### src/rtl/hicore_commit_multi_pkg.sv
// Shared HiCore commit definitions: default widths, FSM states and rob_info field layout.
// Each rob_info slot is packed as {pc, irq, excp}, with excp in the least significant bits.
package hicore_commit_multi_pkg;

  localparam int COMMIT_WIDTH_D = 2;
  localparam int REG_SIZE_D     = 32;
  localparam int PC_SIZE_D      = 32;
  localparam int RFIDX_WIDTH_D  = 5;
  localparam int CSRIDX_WIDTH_D = 12;
  localparam int EXCP_SIZE_D    = 8;
  localparam int IRQ_SIZE_D     = 3;
  localparam int FLUSH_HOLD_D   = 2;
  localparam int HOLD_CNT_W     = 4;

  typedef enum logic [1:0] {
    ST_RUN   = 2'd0,
    ST_FLUSH = 2'd1,
    ST_HOLD  = 2'd2
  } commit_state_e;

  function automatic int info_width(input int pc_w, input int irq_w, input int excp_w);
    return pc_w + irq_w + excp_w;
  endfunction

  function automatic int excp_lsb(input int slot, input int info_w);
    return slot * info_w;
  endfunction

  function automatic int irq_lsb(input int slot, input int info_w, input int excp_w);
    return slot * info_w + excp_w;
  endfunction

  function automatic int pc_lsb(input int slot, input int info_w, input int excp_w,
                                input int irq_w);
    return slot * info_w + excp_w + irq_w;
  endfunction

endpackage

### src/rtl/hicore_commit_multi_if.sv
// Bus between the ROB / CSR unit (master) and the multi-slot commit stage (slave).
interface hicore_commit_multi_if
  import hicore_commit_multi_pkg::*;
#(
  parameter int COMMIT_WIDTH = COMMIT_WIDTH_D,
  parameter int REG_SIZE     = REG_SIZE_D,
  parameter int PC_SIZE      = PC_SIZE_D,
  parameter int RFIDX_WIDTH  = RFIDX_WIDTH_D,
  parameter int CSRIDX_WIDTH = CSRIDX_WIDTH_D,
  parameter int EXCP_SIZE    = EXCP_SIZE_D,
  parameter int IRQ_SIZE     = IRQ_SIZE_D
);
  localparam int INFO_W = PC_SIZE + IRQ_SIZE + EXCP_SIZE;

  logic [COMMIT_WIDTH-1:0]              rob_ready;
  logic [COMMIT_WIDTH-1:0]              rob_valid;
  logic [COMMIT_WIDTH-1:0]              rob_rd_need;
  logic [COMMIT_WIDTH*RFIDX_WIDTH-1:0]  rob_rd_idx;
  logic [COMMIT_WIDTH*REG_SIZE-1:0]     rob_rd_data;
  logic [COMMIT_WIDTH-1:0]              rob_csr_need;
  logic [COMMIT_WIDTH*CSRIDX_WIDTH-1:0] rob_csr_idx;
  logic [COMMIT_WIDTH*REG_SIZE-1:0]     rob_csr_data;
  logic [COMMIT_WIDTH-1:0]              rob_fence_i_op;
  logic [COMMIT_WIDTH-1:0]              rob_mret_op;
  logic [COMMIT_WIDTH*PC_SIZE-1:0]      rob_next_pc;
  logic [COMMIT_WIDTH*INFO_W-1:0]       rob_info;

  logic                    csr_valid;
  logic [EXCP_SIZE-1:0]    csr_excp;
  logic [IRQ_SIZE-1:0]     csr_irq;
  logic [PC_SIZE-1:0]      csr_pc;
  logic [PC_SIZE-1:0]      csr_next_pc;
  logic                    csr_csr_need;
  logic [CSRIDX_WIDTH-1:0] csr_csr_idx;
  logic [REG_SIZE-1:0]     csr_csr_data;
  logic                    csr_mret_op;
  logic [IRQ_SIZE-1:0]     csr_irq_msk;
  logic [REG_SIZE-1:0]     csr_mepc;
  logic [REG_SIZE-1:0]     csr_mtvec;

  logic [COMMIT_WIDTH-1:0]             reg_wen;
  logic [COMMIT_WIDTH*RFIDX_WIDTH-1:0] reg_rd_idx;
  logic [COMMIT_WIDTH*REG_SIZE-1:0]    reg_rd_data;

  logic               flush;
  logic [PC_SIZE-1:0] flush_pc;
  logic [63:0]        instret;

  modport master (
    output rob_ready, rob_rd_need, rob_rd_idx, rob_rd_data, rob_csr_need, rob_csr_idx,
           rob_csr_data, rob_fence_i_op, rob_mret_op, rob_next_pc, rob_info,
           csr_irq_msk, csr_mepc, csr_mtvec,
    input  rob_valid, csr_valid, csr_excp, csr_irq, csr_pc, csr_next_pc, csr_csr_need,
           csr_csr_idx, csr_csr_data, csr_mret_op, reg_wen, reg_rd_idx, reg_rd_data,
           flush, flush_pc, instret
  );

  modport slave (
    input  rob_ready, rob_rd_need, rob_rd_idx, rob_rd_data, rob_csr_need, rob_csr_idx,
           rob_csr_data, rob_fence_i_op, rob_mret_op, rob_next_pc, rob_info,
           csr_irq_msk, csr_mepc, csr_mtvec,
    output rob_valid, csr_valid, csr_excp, csr_irq, csr_pc, csr_next_pc, csr_csr_need,
           csr_csr_idx, csr_csr_data, csr_mret_op, reg_wen, reg_rd_idx, reg_rd_data,
           flush, flush_pc, instret
  );

endinterface

### src/rtl/hicore_commit_slot_sel.sv
// Combinational retire-mask, same-cycle WAW write-enable filter and instret popcount.
module hicore_commit_slot_sel #(
  parameter int COMMIT_WIDTH = 2,
  parameter int RFIDX_WIDTH  = 5,
  localparam int CNT_W       = $clog2(COMMIT_WIDTH + 1)
) (
  input  logic                            run_i,
  input  logic [COMMIT_WIDTH-1:0]         ready_i,
  input  logic [COMMIT_WIDTH-1:0]         serial_i,
  input  logic [COMMIT_WIDTH-1:0]         no_wb_i,
  input  logic [COMMIT_WIDTH-1:0]         rd_need_i,
  input  logic [COMMIT_WIDTH*RFIDX_WIDTH-1:0] rd_idx_i,
  output logic [COMMIT_WIDTH-1:0]         retire_o,
  output logic [COMMIT_WIDTH-1:0]         wen_o,
  output logic [CNT_W-1:0]                count_o
);

  logic                    blocked;
  logic [COMMIT_WIDTH-1:0] writes;

  // Retirement stops at the first not-ready slot; a serialising slot may only lead the group.
  always_comb begin
    retire_o = '0;
    blocked  = !run_i;
    for (int i = 0; i < COMMIT_WIDTH; i++) begin
      if (!blocked && ready_i[i] && (i == 0 || !serial_i[i])) begin
        retire_o[i] = 1'b1;
        if (serial_i[i]) blocked = 1'b1;
      end else begin
        blocked = 1'b1;
      end
    end
  end

  always_comb begin
    writes  = '0;
    wen_o   = '0;
    count_o = '0;
    for (int i = 0; i < COMMIT_WIDTH; i++) begin
      writes[i] = retire_o[i] && rd_need_i[i] && !no_wb_i[i] &&
                  (rd_idx_i[i*RFIDX_WIDTH +: RFIDX_WIDTH] != '0);
      count_o   = count_o + CNT_W'(retire_o[i] && !no_wb_i[i]);
    end
    // The youngest writer of a register wins; older writers of the same rd are dropped.
    for (int i = 0; i < COMMIT_WIDTH; i++) begin
      wen_o[i] = writes[i];
      for (int k = i + 1; k < COMMIT_WIDTH; k++) begin
        if (writes[k] &&
            rd_idx_i[k*RFIDX_WIDTH +: RFIDX_WIDTH] == rd_idx_i[i*RFIDX_WIDTH +: RFIDX_WIDTH])
          wen_o[i] = 1'b0;
      end
    end
  end

endmodule

### src/rtl/hicore_commit_multi.sv
// In-order multi-slot retirement stage: regfile write ports, serialising CSR hand-off,
// registered flush with programmable hold, and a 64-bit retired-instruction counter.
module hicore_commit_multi
  import hicore_commit_multi_pkg::*;
#(
  parameter int COMMIT_WIDTH = COMMIT_WIDTH_D,
  parameter int REG_SIZE     = REG_SIZE_D,
  parameter int PC_SIZE      = PC_SIZE_D,
  parameter int RFIDX_WIDTH  = RFIDX_WIDTH_D,
  parameter int CSRIDX_WIDTH = CSRIDX_WIDTH_D,
  parameter int EXCP_SIZE    = EXCP_SIZE_D,
  parameter int IRQ_SIZE     = IRQ_SIZE_D,
  parameter int FLUSH_HOLD   = FLUSH_HOLD_D
) (
  input  logic                 clk,
  input  logic                 rst_n,
  hicore_commit_multi_if.slave cmt_if
);

  localparam int INFO_W = info_width(PC_SIZE, IRQ_SIZE, EXCP_SIZE);
  localparam int CNT_W  = $clog2(COMMIT_WIDTH + 1);

  commit_state_e           state_q, state_d;
  logic [HOLD_CNT_W-1:0]   hold_q, hold_d;
  logic [PC_SIZE-1:0]      flush_pc_q, flush_pc_d;
  logic [63:0]             instret_q, instret_d;

  logic [COMMIT_WIDTH-1:0][EXCP_SIZE-1:0] slot_excp;
  logic [IRQ_SIZE-1:0]     irq0;
  logic [PC_SIZE-1:0]      pc0;
  logic                    irq_hit;
  logic [COMMIT_WIDTH-1:0] slot_serial;
  logic [COMMIT_WIDTH-1:0] slot_no_wb;
  logic [COMMIT_WIDTH-1:0] retire;
  logic [COMMIT_WIDTH-1:0] wen;
  logic [CNT_W-1:0]        count;
  logic                    flush_cause;
  logic [PC_SIZE-1:0]      flush_target;
  logic                    unused_slot_bits;

  // Interrupts are taken only on the oldest slot; younger slots' IRQ bits never matter.
  always_comb begin
    irq0    = cmt_if.rob_info[irq_lsb(0, INFO_W, EXCP_SIZE) +: IRQ_SIZE];
    pc0     = cmt_if.rob_info[pc_lsb(0, INFO_W, EXCP_SIZE, IRQ_SIZE) +: PC_SIZE];
    irq_hit = |(irq0 & cmt_if.csr_irq_msk);
    for (int i = 0; i < COMMIT_WIDTH; i++) begin
      slot_excp[i]   = cmt_if.rob_info[excp_lsb(i, INFO_W) +: EXCP_SIZE];
      slot_no_wb[i]  = |slot_excp[i];
      slot_serial[i] = (|slot_excp[i]) | cmt_if.rob_csr_need[i] |
                       cmt_if.rob_fence_i_op[i] | cmt_if.rob_mret_op[i];
    end
    slot_no_wb[0]  = slot_no_wb[0] | irq_hit;
    slot_serial[0] = slot_serial[0] | irq_hit;
  end

  hicore_commit_slot_sel #(
    .COMMIT_WIDTH (COMMIT_WIDTH),
    .RFIDX_WIDTH  (RFIDX_WIDTH)
  ) u_slot_sel (
    .run_i     (state_q == ST_RUN),
    .ready_i   (cmt_if.rob_ready),
    .serial_i  (slot_serial),
    .no_wb_i   (slot_no_wb),
    .rd_need_i (cmt_if.rob_rd_need),
    .rd_idx_i  (cmt_if.rob_rd_idx),
    .retire_o  (retire),
    .wen_o     (wen),
    .count_o   (count)
  );

  always_comb begin
    flush_cause = retire[0] &
                  ((|slot_excp[0]) | irq_hit | cmt_if.rob_fence_i_op[0] | cmt_if.rob_mret_op[0]);
    if ((|slot_excp[0]) | irq_hit)
      flush_target = PC_SIZE'(cmt_if.csr_mtvec);
    else if (cmt_if.rob_fence_i_op[0])
      flush_target = cmt_if.rob_next_pc[PC_SIZE-1:0];
    else
      flush_target = PC_SIZE'(cmt_if.csr_mepc);
  end

  always_comb begin
    state_d    = state_q;
    hold_d     = hold_q;
    flush_pc_d = flush_pc_q;
    instret_d  = instret_q + 64'(count);
    unique case (state_q)
      ST_RUN: begin
        if (flush_cause) begin
          state_d    = ST_FLUSH;
          flush_pc_d = flush_target;
        end
      end
      ST_FLUSH: begin
        if (FLUSH_HOLD == 0) begin
          state_d = ST_RUN;
        end else begin
          state_d = ST_HOLD;
          hold_d  = HOLD_CNT_W'(FLUSH_HOLD);
        end
      end
      ST_HOLD: begin
        if (hold_q <= HOLD_CNT_W'(1)) begin
          state_d = ST_RUN;
          hold_d  = '0;
        end else begin
          hold_d = hold_q - HOLD_CNT_W'(1);
        end
      end
      default: state_d = ST_RUN;
    endcase
  end

  always_ff @(posedge clk or negedge rst_n) begin
    if (!rst_n) begin
      state_q    <= ST_RUN;
      hold_q     <= '0;
      flush_pc_q <= '0;
      instret_q  <= '0;
    end else begin
      state_q    <= state_d;
      hold_q     <= hold_d;
      flush_pc_q <= flush_pc_d;
      instret_q  <= instret_d;
    end
  end

  assign cmt_if.rob_valid    = retire;
  assign cmt_if.reg_wen      = wen;
  assign cmt_if.reg_rd_idx   = cmt_if.rob_rd_idx;
  assign cmt_if.reg_rd_data  = cmt_if.rob_rd_data;

  assign cmt_if.csr_valid    = retire[0] & slot_serial[0];
  assign cmt_if.csr_excp     = slot_excp[0];
  assign cmt_if.csr_irq      = irq0 & cmt_if.csr_irq_msk;
  assign cmt_if.csr_pc       = pc0;
  assign cmt_if.csr_next_pc  = cmt_if.rob_next_pc[PC_SIZE-1:0];
  assign cmt_if.csr_csr_need = cmt_if.csr_valid & cmt_if.rob_csr_need[0];
  assign cmt_if.csr_csr_idx  = cmt_if.rob_csr_idx[CSRIDX_WIDTH-1:0];
  assign cmt_if.csr_csr_data = cmt_if.rob_csr_data[REG_SIZE-1:0];
  assign cmt_if.csr_mret_op  = cmt_if.csr_valid & cmt_if.rob_mret_op[0];

  assign cmt_if.flush        = (state_q == ST_FLUSH);
  assign cmt_if.flush_pc     = flush_pc_q;
  assign cmt_if.instret      = instret_q;

  // Younger slots' CSR/PC fields are deliberately not consumed.
  assign unused_slot_bits = ^{cmt_if.rob_info, cmt_if.rob_next_pc, cmt_if.rob_csr_idx,
                              cmt_if.rob_csr_data, cmt_if.csr_mepc, cmt_if.csr_mtvec};

endmodule
### src/flat_wrapper.sv
// flat-port wrapper written by rule: the top's interface ports become plain ports
module hicore_commit_multi_flat import hicore_commit_multi_pkg::*;
#(
  parameter int COMMIT_WIDTH = COMMIT_WIDTH_D,
  parameter int REG_SIZE     = REG_SIZE_D,
  parameter int PC_SIZE      = PC_SIZE_D,
  parameter int RFIDX_WIDTH  = RFIDX_WIDTH_D,
  parameter int CSRIDX_WIDTH = CSRIDX_WIDTH_D,
  parameter int EXCP_SIZE    = EXCP_SIZE_D,
  parameter int IRQ_SIZE     = IRQ_SIZE_D,
  parameter int FLUSH_HOLD   = FLUSH_HOLD_D
)
  (clk, rst_n, cmt_if_rob_ready, cmt_if_rob_rd_need, cmt_if_rob_rd_idx, cmt_if_rob_rd_data, cmt_if_rob_csr_need, cmt_if_rob_csr_idx, cmt_if_rob_csr_data, cmt_if_rob_fence_i_op, cmt_if_rob_mret_op, cmt_if_rob_next_pc, cmt_if_rob_info, cmt_if_csr_irq_msk, cmt_if_csr_mepc, cmt_if_csr_mtvec, cmt_if_rob_valid, cmt_if_csr_valid, cmt_if_csr_excp, cmt_if_csr_irq, cmt_if_csr_pc, cmt_if_csr_next_pc, cmt_if_csr_csr_need, cmt_if_csr_csr_idx, cmt_if_csr_csr_data, cmt_if_csr_mret_op, cmt_if_reg_wen, cmt_if_reg_rd_idx, cmt_if_reg_rd_data, cmt_if_flush, cmt_if_flush_pc, cmt_if_instret);
  hicore_commit_multi_if #(.COMMIT_WIDTH(COMMIT_WIDTH), .REG_SIZE(REG_SIZE), .PC_SIZE(PC_SIZE), .RFIDX_WIDTH(RFIDX_WIDTH), .CSRIDX_WIDTH(CSRIDX_WIDTH), .EXCP_SIZE(EXCP_SIZE), .IRQ_SIZE(IRQ_SIZE)) cmt_if_i ();
  input  logic clk;
  input  logic rst_n;
  input wire logic [$bits(cmt_if_i.rob_ready)-1:0] cmt_if_rob_ready;
  input wire logic [$bits(cmt_if_i.rob_rd_need)-1:0] cmt_if_rob_rd_need;
  input wire logic [$bits(cmt_if_i.rob_rd_idx)-1:0] cmt_if_rob_rd_idx;
  input wire logic [$bits(cmt_if_i.rob_rd_data)-1:0] cmt_if_rob_rd_data;
  input wire logic [$bits(cmt_if_i.rob_csr_need)-1:0] cmt_if_rob_csr_need;
  input wire logic [$bits(cmt_if_i.rob_csr_idx)-1:0] cmt_if_rob_csr_idx;
  input wire logic [$bits(cmt_if_i.rob_csr_data)-1:0] cmt_if_rob_csr_data;
  input wire logic [$bits(cmt_if_i.rob_fence_i_op)-1:0] cmt_if_rob_fence_i_op;
  input wire logic [$bits(cmt_if_i.rob_mret_op)-1:0] cmt_if_rob_mret_op;
  input wire logic [$bits(cmt_if_i.rob_next_pc)-1:0] cmt_if_rob_next_pc;
  input wire logic [$bits(cmt_if_i.rob_info)-1:0] cmt_if_rob_info;
  input wire logic [$bits(cmt_if_i.csr_irq_msk)-1:0] cmt_if_csr_irq_msk;
  input wire logic [$bits(cmt_if_i.csr_mepc)-1:0] cmt_if_csr_mepc;
  input wire logic [$bits(cmt_if_i.csr_mtvec)-1:0] cmt_if_csr_mtvec;
  output wire logic [$bits(cmt_if_i.rob_valid)-1:0] cmt_if_rob_valid;
  output wire logic [$bits(cmt_if_i.csr_valid)-1:0] cmt_if_csr_valid;
  output wire logic [$bits(cmt_if_i.csr_excp)-1:0] cmt_if_csr_excp;
  output wire logic [$bits(cmt_if_i.csr_irq)-1:0] cmt_if_csr_irq;
  output wire logic [$bits(cmt_if_i.csr_pc)-1:0] cmt_if_csr_pc;
  output wire logic [$bits(cmt_if_i.csr_next_pc)-1:0] cmt_if_csr_next_pc;
  output wire logic [$bits(cmt_if_i.csr_csr_need)-1:0] cmt_if_csr_csr_need;
  output wire logic [$bits(cmt_if_i.csr_csr_idx)-1:0] cmt_if_csr_csr_idx;
  output wire logic [$bits(cmt_if_i.csr_csr_data)-1:0] cmt_if_csr_csr_data;
  output wire logic [$bits(cmt_if_i.csr_mret_op)-1:0] cmt_if_csr_mret_op;
  output wire logic [$bits(cmt_if_i.reg_wen)-1:0] cmt_if_reg_wen;
  output wire logic [$bits(cmt_if_i.reg_rd_idx)-1:0] cmt_if_reg_rd_idx;
  output wire logic [$bits(cmt_if_i.reg_rd_data)-1:0] cmt_if_reg_rd_data;
  output wire logic [$bits(cmt_if_i.flush)-1:0] cmt_if_flush;
  output wire logic [$bits(cmt_if_i.flush_pc)-1:0] cmt_if_flush_pc;
  output wire logic [$bits(cmt_if_i.instret)-1:0] cmt_if_instret;
  assign cmt_if_i.rob_ready = cmt_if_rob_ready;
  assign cmt_if_i.rob_rd_need = cmt_if_rob_rd_need;
  assign cmt_if_i.rob_rd_idx = cmt_if_rob_rd_idx;
  assign cmt_if_i.rob_rd_data = cmt_if_rob_rd_data;
  assign cmt_if_i.rob_csr_need = cmt_if_rob_csr_need;
  assign cmt_if_i.rob_csr_idx = cmt_if_rob_csr_idx;
  assign cmt_if_i.rob_csr_data = cmt_if_rob_csr_data;
  assign cmt_if_i.rob_fence_i_op = cmt_if_rob_fence_i_op;
  assign cmt_if_i.rob_mret_op = cmt_if_rob_mret_op;
  assign cmt_if_i.rob_next_pc = cmt_if_rob_next_pc;
  assign cmt_if_i.rob_info = cmt_if_rob_info;
  assign cmt_if_i.csr_irq_msk = cmt_if_csr_irq_msk;
  assign cmt_if_i.csr_mepc = cmt_if_csr_mepc;
  assign cmt_if_i.csr_mtvec = cmt_if_csr_mtvec;
  assign cmt_if_rob_valid = cmt_if_i.rob_valid;
  assign cmt_if_csr_valid = cmt_if_i.csr_valid;
  assign cmt_if_csr_excp = cmt_if_i.csr_excp;
  assign cmt_if_csr_irq = cmt_if_i.csr_irq;
  assign cmt_if_csr_pc = cmt_if_i.csr_pc;
  assign cmt_if_csr_next_pc = cmt_if_i.csr_next_pc;
  assign cmt_if_csr_csr_need = cmt_if_i.csr_csr_need;
  assign cmt_if_csr_csr_idx = cmt_if_i.csr_csr_idx;
  assign cmt_if_csr_csr_data = cmt_if_i.csr_csr_data;
  assign cmt_if_csr_mret_op = cmt_if_i.csr_mret_op;
  assign cmt_if_reg_wen = cmt_if_i.reg_wen;
  assign cmt_if_reg_rd_idx = cmt_if_i.reg_rd_idx;
  assign cmt_if_reg_rd_data = cmt_if_i.reg_rd_data;
  assign cmt_if_flush = cmt_if_i.flush;
  assign cmt_if_flush_pc = cmt_if_i.flush_pc;
  assign cmt_if_instret = cmt_if_i.instret;
  hicore_commit_multi #(.COMMIT_WIDTH(COMMIT_WIDTH), .REG_SIZE(REG_SIZE), .PC_SIZE(PC_SIZE), .RFIDX_WIDTH(RFIDX_WIDTH), .CSRIDX_WIDTH(CSRIDX_WIDTH), .EXCP_SIZE(EXCP_SIZE), .IRQ_SIZE(IRQ_SIZE), .FLUSH_HOLD(FLUSH_HOLD)) u_core (.clk(clk), .rst_n(rst_n), .cmt_if(cmt_if_i));
endmodule
### config.mk
export PLATFORM = ihp-sg13g2
export DESIGN_NAME = hicore_commit_multi_flat
export DESIGN_NICKNAME = d
export VERILOG_FILES = /design/src/rtl/hicore_commit_multi_pkg.sv /design/src/rtl/hicore_commit_multi_if.sv /design/src/rtl/hicore_commit_slot_sel.sv /design/src/rtl/hicore_commit_multi.sv /design/src/flat_wrapper.sv
export SDC_FILE = /design/constraint.sdc
export NUM_CORES = 1
export LEC_CHECK = 0
export ABC_AREA = 1
export BUFFER_PORTS_ARGS = -buffer_cell sg13g2_buf_4
export CORE_AREA = 25 25 212 215
export DETAILED_ROUTE_END_ITERATION = 8
export DIE_AREA = 0 0 237 240
export PLACE_DENSITY_LB_ADDON = 0.25
export SYNTH_ARGS = -nofsm -noshare
export SYNTH_HDL_FRONTEND = slang
export SYNTH_SLANG_ARGS = --single-unit
### constraint.sdc
create_clock -name clk -period 4.2 [get_ports clk]
set_input_delay 1.26 -clock clk [delete_from_list [all_inputs] [get_ports clk]]
set_output_delay 1.26 -clock clk [all_outputs]
set_load 0.05 [all_outputs]
After elaboration in Yosys (flattened, before gate mapping)
Index checks and enable logic that the tools add are counted.
{ "word_totals": {"regBits": 102, "latch_bits": 0, "mem_bits_rw": 0, "rom_bits": 0, "inputBits": 391, "output_inout_bits": 297, "wordCells": 66, "mem_count": 0} }
{ "op_classes": {"n_addsub": 3, "mul": 0, "div_mod_pow": 0, "magnitude_cmp": 1, "eq_ne": 5, "n_shift": 0, "mux": 12, "bitwise": 15, "reduce_logical": 26} }
{ "ops": {"columns": ["op", "n"], "rows": [
  ["adder 64 x 2 -> 64 bit", 1],
  ["2-to-1 mux 32 bit", 2],
  ["OR reduction 8 bit", 2],
  ["logical AND 1 bit", 12],
  ["OR 1 bit", 10],
  ["nonzero test 5 bit", 2],
  ["case mux 4 bit (2 select lines)", 1],
  ["case mux 2 bit (3 select lines)", 1],
  ["equality test 5 bit", 1],
  ["logical NOT 1 bit", 5],
  ["2-to-1 mux 1 bit", 5],
  ["AND 1 bit", 4],
  ["<= comparator 4 x 1 -> 1 bit (second input constant)", 1],
  ["2-to-1 mux 2 bit", 2],
  ["2-to-1 mux 4 bit", 1],
  ["inequality test 2 x 1 -> 1 bit (second input constant)", 2],
  ["AND reduction 2 bit", 2],
  ["subtractor 4 x 1 -> 4 bit (second input constant)", 1],
  ["AND 3 bit", 1],
  ["OR reduction 3 bit", 1],
  ["adder 1 x 1 -> 2 bit", 1],
  ["equality test 2 x 1 -> 1 bit (second input constant)", 1],
  ["equality test 2 bit (second input constant)", 1],
  ["logical NOT 2 bit", 1],
  ["nonzero test 2 bit", 1]
]} }

Depth between registers and ports, before layout
Gate-level depths: netlist of run 1.
{ "logic_depth": {"ltp_word": 16, "depth_mapped": 18, "ltp_nobuf": 17} }

By module
A second synthesis of run 1 with hierarchy kept.
{ "unflattened": {"hier_cells": 799, "hier_area_um2": 11314.6} }
{ "modules_own_cells": {"columns": ["module", "instances", "cells_each", "area_per_inst_um2", "seq_area_each_um2"], "rows": [
  ["hicore_commit_multi", 1, 771, 11046.1, 4996.9],
  ["hicore_commit_slot_sel", 1, 28, 268.5, 0.0]
]} }

Worst setup path after synthesis of run 1
No wires, ideal clock.
{ "synth_timing": {"path_type": "input -> output", "start": "input cmt_if_csr_irq_msk[2]", "end": "output cmt_if_reg_wen[0]", "t_arrival_ns": 2.822, "required_time_ns": 2.940, "path_slack_ns": 0.118, "path_stages": 7, "path_buffers": 0, "cell_sequence": "nand2_1 -> inv_1 -> nor2_2 -> nand3_1 -> nor4_1 -> and2_1 -> nor4_1"} }
{ "synth_via": {"elab_chain_len": 14, "word_cells_on_any_way": 18, "cone_classes": "4 x mux; 3 x bitwise; 11 x reduce/logical"} }
{ "synth_rtl": {"columns": ["item", "line_no", "rtl"], "rows": [
  ["start, declared", "flat_wrapper.sv:28", "input wire logic [$bits(cmt_if_i.csr_irq_msk)-1:0] cmt_if_csr_irq_msk;"],
  ["AND 3 bit", null, null],
  ["named net cmt_if_csr_irq[2]", "flat_wrapper.sv:34", "output wire logic [$bits(cmt_if_i.csr_irq)-1:0] cmt_if_csr_irq;"],
  ["OR reduction 3 bit", "hicore_commit_multi.sv:45", "irq_hit = |(irq0 & cmt_if.csr_irq_msk);"],
  ["OR 1 bit", "hicore_commit_multi.sv:53", "slot_serial[0] = slot_serial[0] | irq_hit;"],
  ["2-to-1 mux 1 bit", "hicore_commit_slot_sel.sv:28", "if (serial_i[i]) blocked = 1'b1;"],
  ["2-to-1 mux 1 bit", "hicore_commit_slot_sel.sv:26", "if (!blocked && ready_i[i] && (i == 0 || !serial_i[i])) begin"],
  ["logical NOT 1 bit", "hicore_commit_slot_sel.sv:26", null],
  ["logical AND 1 bit (2 in a row)", "hicore_commit_slot_sel.sv:26", null],
  ["2-to-1 mux 1 bit", "hicore_commit_slot_sel.sv:26", null],
  ["logical AND 1 bit (3 in a row)", "hicore_commit_slot_sel.sv:40", "writes[i] = retire_o[i] && rd_need_i[i] && !no_wb_i[i] &&"],
  ["named net cmt_if_reg_wen[1]", "flat_wrapper.sv:41", "output wire logic [$bits(cmt_if_i.reg_wen)-1:0] cmt_if_reg_wen;"],
  ["logical AND 1 bit", "hicore_commit_slot_sel.sv:48", "if (writes[k] &&"],
  ["2-to-1 mux 1 bit", "hicore_commit_slot_sel.sv:48", null],
  ["end, declared", "flat_wrapper.sv:41", null]
]} }
The timed path passes the listed nets, and every way through them passes these cells.

Final worst setup path of run 1
{ "layout_timing": {"start": "input cmt_if_csr_irq_msk[1]", "end": "output cmt_if_reg_wen[0]"} }
{ "layout_via": {"elab_chain_len": 14, "word_cells_on_any_way": 18, "cone_classes": "4 x mux; 3 x bitwise; 11 x reduce/logical"} }
{ "layout_rtl": {"columns": ["item", "line_no"], "rows": [
  ["AND 3 bit *", "hicore_commit_multi.sv:45"],
  ["OR reduction 3 bit *", "hicore_commit_multi.sv:45"],
  ["OR 1 bit", "hicore_commit_multi.sv:53"],
  ["2-to-1 mux 1 bit", "hicore_commit_slot_sel.sv:28"],
  ["2-to-1 mux 1 bit", "hicore_commit_slot_sel.sv:26"],
  ["logical NOT 1 bit", "hicore_commit_slot_sel.sv:26"],
  ["logical AND 1 bit (2 in a row)", "hicore_commit_slot_sel.sv:26"],
  ["2-to-1 mux 1 bit", "hicore_commit_slot_sel.sv:26"],
  ["logical AND 1 bit (3 in a row)", "hicore_commit_slot_sel.sv:40"],
  ["logical AND 1 bit", "hicore_commit_slot_sel.sv:48"],
  ["2-to-1 mux 1 bit *", "hicore_commit_slot_sel.sv:48"]
]} }
Mark *: on every way between the ends. The rest lies on a longest branch, timed or not.

==> metrics.txt, run 1 <==
status=complete, but fails checks; failing checks=fanout limit; Post-Syn Area per Cell=13.8 µm²; Core ar.=34,500 µm²; hold_buf cts=0; Switching Fraction=0.261; max-cap violations=0; Fin Hold WS=0.284 ns; H-tree depth=4; Inserted Diodes=0; pins over their fanout limit=1; CTS Buf Count=17; crit path cell chain=buf_4 > nand2_1 > nand2_1 > nor2_2 > nand3_1 > buf_1 > nor4_1 > and2_1 > nor4_1 > buf_4; area grow syn2layout=34.6%; Worst VDD drop=4200 µV; all-layer global routing usage=0.0757; WP data arrival=2.33 ns; DRC errors left=0; first-pass GRT wire length=46,900 µm; Synth Net Count=1,211; die area=56,900 µm²; critical-path maximum fanout=3; drt pass-1 iters=4; most frequent cells in the layout=296 x buf_4, 102 x dfrbpq_1, 71 x nand2b_1; WL final=32,800 µm; Comb power frac=0.256; Cell Rows=49; Setup Skew=0.0104 ns; Power Dens Cells=217 nW/µm²; leakage power=1.32 µW; largest net degree at the start of global routing=17; period utilization=0.855; vias in the first global route=6,007; die height=240 µm; initial antenna violation count=0; post-route ant nets=0; CTS Root Cell=buf_8; internal power=2440 µW; pre-CTS setup slack=0.346 ns; Clock transition at path regs=0.03 ns; Via Count=5,419; normalized max-slew margin=0.832; sequential cell area fraction in the yosys report=0.443; Clock Path Buffers=2; WS Path Type=input pin to primary output; Total Power=3300 µW; Seq pwr share=0.479; Initial Utilization=0.327; slowest CP cell=nor4_1; setup TNS=0 ns; I/O Pins=688; clock latency on the worst-skew pair=0.30 ns; Critical Path RT=2.94 ns; share of cells above drive strength 1=0.337; Fin. Hold Viols=0; final setup vio count=0; crit path time final=3.59 ns; GRT Residual Overflow=0; register bit count reported by yosys=102; postcts setup bufs=0; Port Buf Inserts=296; Synth Instances=820; fin. max-slew vios=0; # Taps=0; Final nets=1,364; Worst-Margin Slew=0.422 ns; Netlist Area Pre-Place=11,300 µm²; post_cts resized=0; Hold/Removal Path Class=flip-flop to flip-flop; startpoint class of the critical path=input pin; setup ws final=0.607 ns; warnings from Yosys=1; DP Wirelength=28,600 µm; Die X=237 µm; TritonCTS clock tree=done; crit end category=primary output; RSZ-0062 raised after global routing=false; clk sinks=102; drt initial violations=253; maximum clock rate=278 MHz; Crit path largest cell delay=0.22 ns; average wire per standard cell=33.4 µm; commonest non-fill, non-tap cell in the layout=buf_4; sw power=861 µW; placer congestion estimate=0.576; Clk network pwr share=0.265; drt via density=5.52; Distinct cells, synth=28
kinds of logic (layout without fill, tap and decap cells):
kind of cell,Yosys count,after routing,synth area share
flip-flops,102,102,0.443
XOR/XNOR,53,53,0.0682
AO/OA/AOI/OAI,119,119,0.107
AND/OR/NAND/NOR,273,273,0.213
buffers and inverters,273,434,0.168
power groups by stage:
stage	Combinational (µW)	Sequential, µW	Clock (µW)
final	844	1580	876
after global routing	899	1600	940
after CTS	860	1580	900
after detailed placement	860	1590	0
after global placement	856	1590	0
after floorplan	384	1810	0
metrics by stage:
stage	util	cell area (µm²)	instances
2_1_floorplan	-	11300	820
3_3_place_gp	0.417	14400	954
3_5_place_dp	0.417	14400	954
4_1_cts	0.440	15200	981
5_1_grt	0.440	15200	981
6_report	0.440	15200	981
state kept, by name, summed over array words and instances (netlist names):
register and flops:
u_core.hold_q 4, u_core.state_q 2, u_core.cmt_if.flush_pc 32, u_core.cmt_if.instret 64
area by class of cell:
class	count	area, µm²
clock inverters	10	54.4
flip-flops and latches	102	5000
inverters	61	345
repair buffers	346	4660
multi-input cells	445	4390
fillers	2122	19300
clock buffers	17	749
synthesized netlist by cell type, drive strengths merged:
| master | instances | area share |
|---|---|---|
| dfrbpq | 102 | 0.44 |
| xnor2 | 40 | 0.051 |
| xor2 | 13 | 0.017 |
| nand2 | 69 | 0.044 |
| inv | 61 | 0.031 |
| or2 | 1 | 0.00080 |
| a21oi | 47 | 0.038 |
| nor2b | 11 | 0.0088 |
| nor3 | 19 | 0.019 |
| o21ai | 36 | 0.029 |
| buf | 212 | 0.14 |
| a22oi | 3 | 0.0029 |
| nor4 | 12 | 0.012 |
| nand3 | 26 | 0.021 |
| nand3b | 2 | 0.0023 |
| nand2b | 71 | 0.057 |
| a21o | 33 | 0.037 |
| and2 | 2 | 0.0016 |
| nand4 | 11 | 0.011 |
| nor2 | 45 | 0.032 |
| or3 | 2 | 0.0023 |
| and3 | 2 | 0.0023 |
worst paths after layout:
kind,startpoint,cells after the start,slack (ns),to
max,cmt_if_csr_irq_msk[1],10,0.61,cmt_if_reg_wen[0]
min,u_core.hold_q[3],2,0.28,u_core.hold_q[3]
max reg2reg,u_core.state_q[1],18,1.50,u_core.cmt_if.instret[63]
min reg2reg,u_core.hold_q[3],2,0.28,u_core.hold_q[3]
max in group asynchronous,rst_n,4,2.26,u_core.cmt_if.flush_pc[28]
min in group asynchronous,rst_n,1,1.17,u_core.cmt_if.instret[19]
per-layer routing:
metal,up-vias,GRT usage,wire length [µm]
Metal2,2409,0.169,16000
Metal4,6,0.0172,1700
Metal1,2852,-,-
Metal3,152,0.122,15100
Metal5,-,0,6
worst max-delay path, delay by kind of cell:
family	cells	cell delay (ns)
buf+inv	3	0.30
simple gates	7	0.77
Note: power is estimated with default switching activity, not from simulation.
==> run 2: changes to the inputs <==
- GPL_TIMING_DRIVEN: not set -> 0
==> run 2 against run 1 <==
The flow still finishes with violations (fanout limit). First-iteration DRC count grew 25%. Final area increased by 23%. Largest cell class is now buffers. Critical endpoint is now cmt_if_csr_valid. Combinational power rose by 33%. Cell count is 35% higher. Setup slack lost 0.37 ns. Global-route usage increased by 2.7 points. Hold slack improved by 0.00058 ns. Wire length rose by 39%. Non-clock buffer count rose by 345. Sequential power barely moved.
==> metrics.txt, run 2 (synthesis results as in run 1) <==
CTS Root Cell=buf_8; setup ws final=0.238 ns; WL final=45,600 µm; all-layer global routing usage=0.103; Metal3 routed WL=23,900 µm; normalized max-slew margin=0.828; post-route ant nets=0; Worst VDD drop=3190 µV; most frequent cells in the layout=436 x buf_4, 252 x buf_1, 102 x dfrbpq_1; final setup vio count=0; period utilization=0.943; TritonCTS clock tree=done; Multi-input gate area=4390 µm²; Total Power=3590 µW; Seq. cell area=5000 µm²; GRT Residual Overflow=0; clk sinks=102; H-tree depth=4; number of fill cells=1,943; startpoint class of the critical path=input pin; drt initial violations=315; pins over their fanout limit=1; Util after Layout=0.543; Inserted Diodes=0; placed cell count=1,296; Fin. Hold Viols=0; initial antenna violation count=0; CP top delay family=buffers and inverters; slowest CP cell=nand3_1; number of flip-flops in the largest register=64; failing checks=fanout limit; Critical Path RT=2.94 ns; crit path cell chain=buf_4 > nor2_1 > nand2_1 > nor2_2 > nand3_1 > nand2_1 > buf_1 > buf_1 > buf_1 > buf_2 > nand2b_1 > buf_4; Crit path top cell by count=buf_1; Initial Utilization=0.327; Metal2 WL=21,100 µm; largest net degree at the start of global routing=17; drt via density=5.06; DRC errors left=0; first-pass GRT wire length=62,600 µm; die area=56,900 µm²; pre-CTS setup slack=-0.0582 ns; fin. max-slew vios=0; WP data arrival=2.70 ns; Metal4 wire length=504 µm; drt pass-1 iters=4; crit end category=primary output; max-cap violations=0; vias in the first global route=7,389; WP buf/inv=6; placer congestion estimate=0.714; Clock Path Buffers=2; RSZ-0062 raised after global routing=false; Via Count=6,704; Hold/Removal Path Class=flip-flop to flip-flop; Cell Rows=49; critical-path maximum fanout=8; crit path time final=3.96 ns; commonest non-fill, non-tap cell in the layout=buf_4; clock latency on the worst-skew pair=0.30 ns; die height=240 µm; Power Dens Cells=191 nW/µm²; DP Wirelength=41,100 µm; area grow syn2layout=66.0%; Worst-Margin Slew=0.431 ns; Crit path largest cell delay=0.20 ns; status=complete, but fails checks; Clock transition at path regs=0.03 ns; share of cells above drive strength 1=0.357; average wire per standard cell=34.4 µm; Die X=237 µm; Core ar.=34,500 µm²; Final nets=1,709; leakage power=1.16 µW; maximum clock rate=252 MHz; WS Path Type=input pin to primary output; Port Buf Inserts=436; final cell count without fillers=1,326; # Taps=0; Setup Skew=0.00545 ns; CTS Buf Count=17; I/O Pins=688
run 2: final timing paths:
path	startpoint	depth (start not counted)	slack, ns	end
hold reg to reg	u_core.hold_q[3]	2	0.28	u_core.hold_q[3]
setup / recovery	cmt_if_rob_info[6]	12	0.24	cmt_if_csr_valid
min in group asynchronous	rst_n	2	1.33	u_core.state_q[1]
setup reg to reg	u_core.state_q[1]	20	1.18	u_core.cmt_if.instret[60]
max in group asynchronous	rst_n	4	2.29	u_core.hold_q[2]
hold / removal	u_core.hold_q[3]	2	0.28	u_core.hold_q[3]
run 2: worst min-delay path, stage by stage (launching register included):
cell and delay, ns:
dfrbpq_1 0.18, o21ai_1 0.04, nor2_1 0.03
run 2: power by group:
group	switching (µW)	internal, µW
sequential	63.2	1520
combinational	681	439
clock	307	578
total	1050	2530
run 2: timing repair:
action / in CTS / in global routing
gates resized for setup: 0 / 1
setup buffers: 0 / 3
setup endpoints to repair: 0 / 5
hold buffers: 0 / 0
run 2: through the flow:
stage               hold slack [ns]  TNS, ns  instance area, µm²
floorplan                     0.256        0               11300
global placement              0.270        0               17600
detailed placement            0.273   -0.172               17900
CTS                           0.283        0               18700
global route                  0.306        0               18700
finish                        0.284        0               18700
run 2: layer usage:
metal / GRT usage / share of wire
Metal2: 0.224 / 0.46
Metal3: 0.189 / 0.53
Metal4: 0 / 0.011
Metal5: 0 / 0.00015
run 2: cell type report:
class | count | area share
clock inverter | 10 | 0.00291
clock buffer | 17 | 0.0400
multi-input combinational | 445 | 0.234
buffer | 212 | 0.0830
timing repair buffer | 479 | 0.355
sequential | 102 | 0.267
inverter | 61 | 0.0184
==> run 3: changes to the inputs <==
- CORE_AREA: 25 25 212 215 -> not set
- CORE_MARGIN: not set -> 25
- CORE_UTILIZATION: not set -> 30
- DIE_AREA: 0 0 237 240 -> not set
- MAX_ROUTING_LAYER: not set -> Metal4
==> run 3 against run 2 <==
The run still ends with fanout limit unresolved. Global-route usage grew 3.4 points. Flip-flop and latch count unchanged. Non-clock buffer count fell by 3. Setup slack better by 0.010 ns. Critical endpoint unchanged. Largest cell class unchanged. Largest power group unchanged. Highest routed layer is now Metal4.
==> metrics.txt, run 3 (synthesis results as in run 1) <==
maximum clock rate=253 MHz; average wire per standard cell=34.4 µm; clk sinks=102; WP data arrival=2.69 ns; Worst VDD drop=5680 µV; Setup Skew=0.00957 ns; most frequent cells in the layout=437 x buf_4, 249 x buf_1, 102 x dfrbpq_1; WS Path Type=input pin to primary output; slowest CP cell=nand3_1; Cell Rows=50; Seq. cell area=5000 µm²; Power Dens Cells=191 nW/µm²; final setup vio count=0; drt via density=5.00; number of fill cells=2,137; GRT Residual Overflow=0; post-route ant nets=0; Metal2 WL=20,700 µm; placed cell count=1,295; crit path cell chain=buf_4 > nor2_1 > nand2_1 > nor2_2 > nand3_1 > nand2_1 > buf_1 > buf_1 > buf_1 > buf_2 > nand2b_1 > buf_4; Clock Path Buffers=2; Critical Path RT=2.94 ns; vias in the first global route=7,329; Crit path top cell by count=buf_1; startpoint class of the critical path=input pin; Final nets=1,706; fin. max-slew vios=0; first-pass GRT wire length=62,800 µm; leakage power=1.28 µW; Worst-Margin Slew=0.382 ns; final cell count without fillers=1,323; R2R Setup Slk=1.16 ns; # Taps=0; die height=244 µm; all-layer global routing usage=0.137; Die X=244 µm; drt pass-1 iters=4; Hold/Removal Path Class=flip-flop to flip-flop; Clock transition at path regs=0.03 ns; CTS Buf Count=17; normalized max-slew margin=0.848; RSZ-0062 raised after global routing=true; die area=59,500 µm²; share of cells above drive strength 1=0.358; pins over their fanout limit=1; DRC errors left=0; initial antenna violation count=0; Metal4 wire length=706 µm; Inserted Diodes=0; TritonCTS clock tree=done; Via Count=6,610; WL final=45,500 µm; max-cap violations=0; crit path time final=3.95 ns; CTS Root Cell=buf_8; period utilization=0.941; Multi-input gate area=4390 µm²; Total Power=3570 µW; number of flip-flops in the largest register=64; DP Wirelength=41,200 µm; Core ar.=36,600 µm²; status=complete, but fails checks; placer congestion estimate=0.913; Metal3 routed WL=24,100 µm; crit end category=primary output; Port Buf Inserts=436; critical-path maximum fanout=8; largest net degree at the start of global routing=17; drt initial violations=322; I/O Pins=688; area grow syn2layout=65.9%; H-tree depth=4; clock latency on the worst-skew pair=0.30 ns; Fin. Hold Viols=0; commonest non-fill, non-tap cell in the layout=buf_4; Initial Utilization=0.309; failing checks=fanout limit; Crit path largest cell delay=0.18 ns
-- run 3: cell types whose count changed in the layout (fill, tap and decap cells not counted) --
cell   previous run  this run
buf_4           436       437
buf_2             2         1
buf_1           252       249
-- run 3: per-stage QoR --
stage | setup slack [ns] | setup TNS [ns] | instance area, µm² | hold slack (ns) | util
2_1_floorplan | 0.118 | 0 | 11300 | 0.256 | -
3_3_place_gp | 0.181 | 0 | 17600 | 0.267 | 0.482
3_5_place_dp | -0.0678 | -0.236 | 17900 | 0.274 | 0.489
4_1_cts | 0.0988 | 0 | 18700 | 0.284 | 0.511
5_1_grt | -0.00417 | -0.00417 | 18700 | 0.301 | 0.512
6_report | 0.248 | 0 | 18700 | 0.281 | 0.512
-- run 3: final cells by class --
class                   count  area share
multi-input cells         445       0.234
clock inverters            10     0.00291
clock buffers              17      0.0400
repair buffers            476       0.354
plain buffers             212      0.0831
inverters                  61      0.0184
flip-flops and latches    102       0.267
-- run 3: worst paths after layout --
kind	from	endpoint	cells past startpoint
worst max-delay path	cmt_if_rob_info[7]	cmt_if_csr_valid	12
worst max register to register	u_core.state_q[1]	u_core.cmt_if.instret[63]	20
worst min-delay path	u_core.hold_q[3]	u_core.hold_q[3]	2
min in group asynchronous	rst_n	u_core.cmt_if.instret[37]	3
max in group asynchronous	rst_n	u_core.cmt_if.instret[34]	5
worst min register to register	u_core.hold_q[3]	u_core.hold_q[3]	2
-- run 3: metal layers --
layer   GRT usage  vias to the layer above  share of wire
Metal1          -                     3522              -
Metal2      0.215                     3028           0.45
Metal3      0.182                       60           0.53
Metal4   0.000956                        0          0.016
Metal5          -                        -              0
-- run 3: what timing repair did --
| item | in CTS | in global routing |
|---|---|---|
| setup buffers | 0 | 1 |
| hold buffers | 0 | 0 |
| setup endpoints to repair | 0 | 7 |
| resized for setup | 0 | 1 |
-- run 3: where the power goes --
part           total, µW  switching, µW  internal, µW
registers           1580           62.9          1520
logic               1110            675           438
clock network        878            299           577
total               3570           1040          2530
-- run 3: worst max-delay path: cells and delay by family --
kind	cells	cell delay, ns
buffers and inverters	6	0.78
AND/OR/NAND/NOR	6	0.64
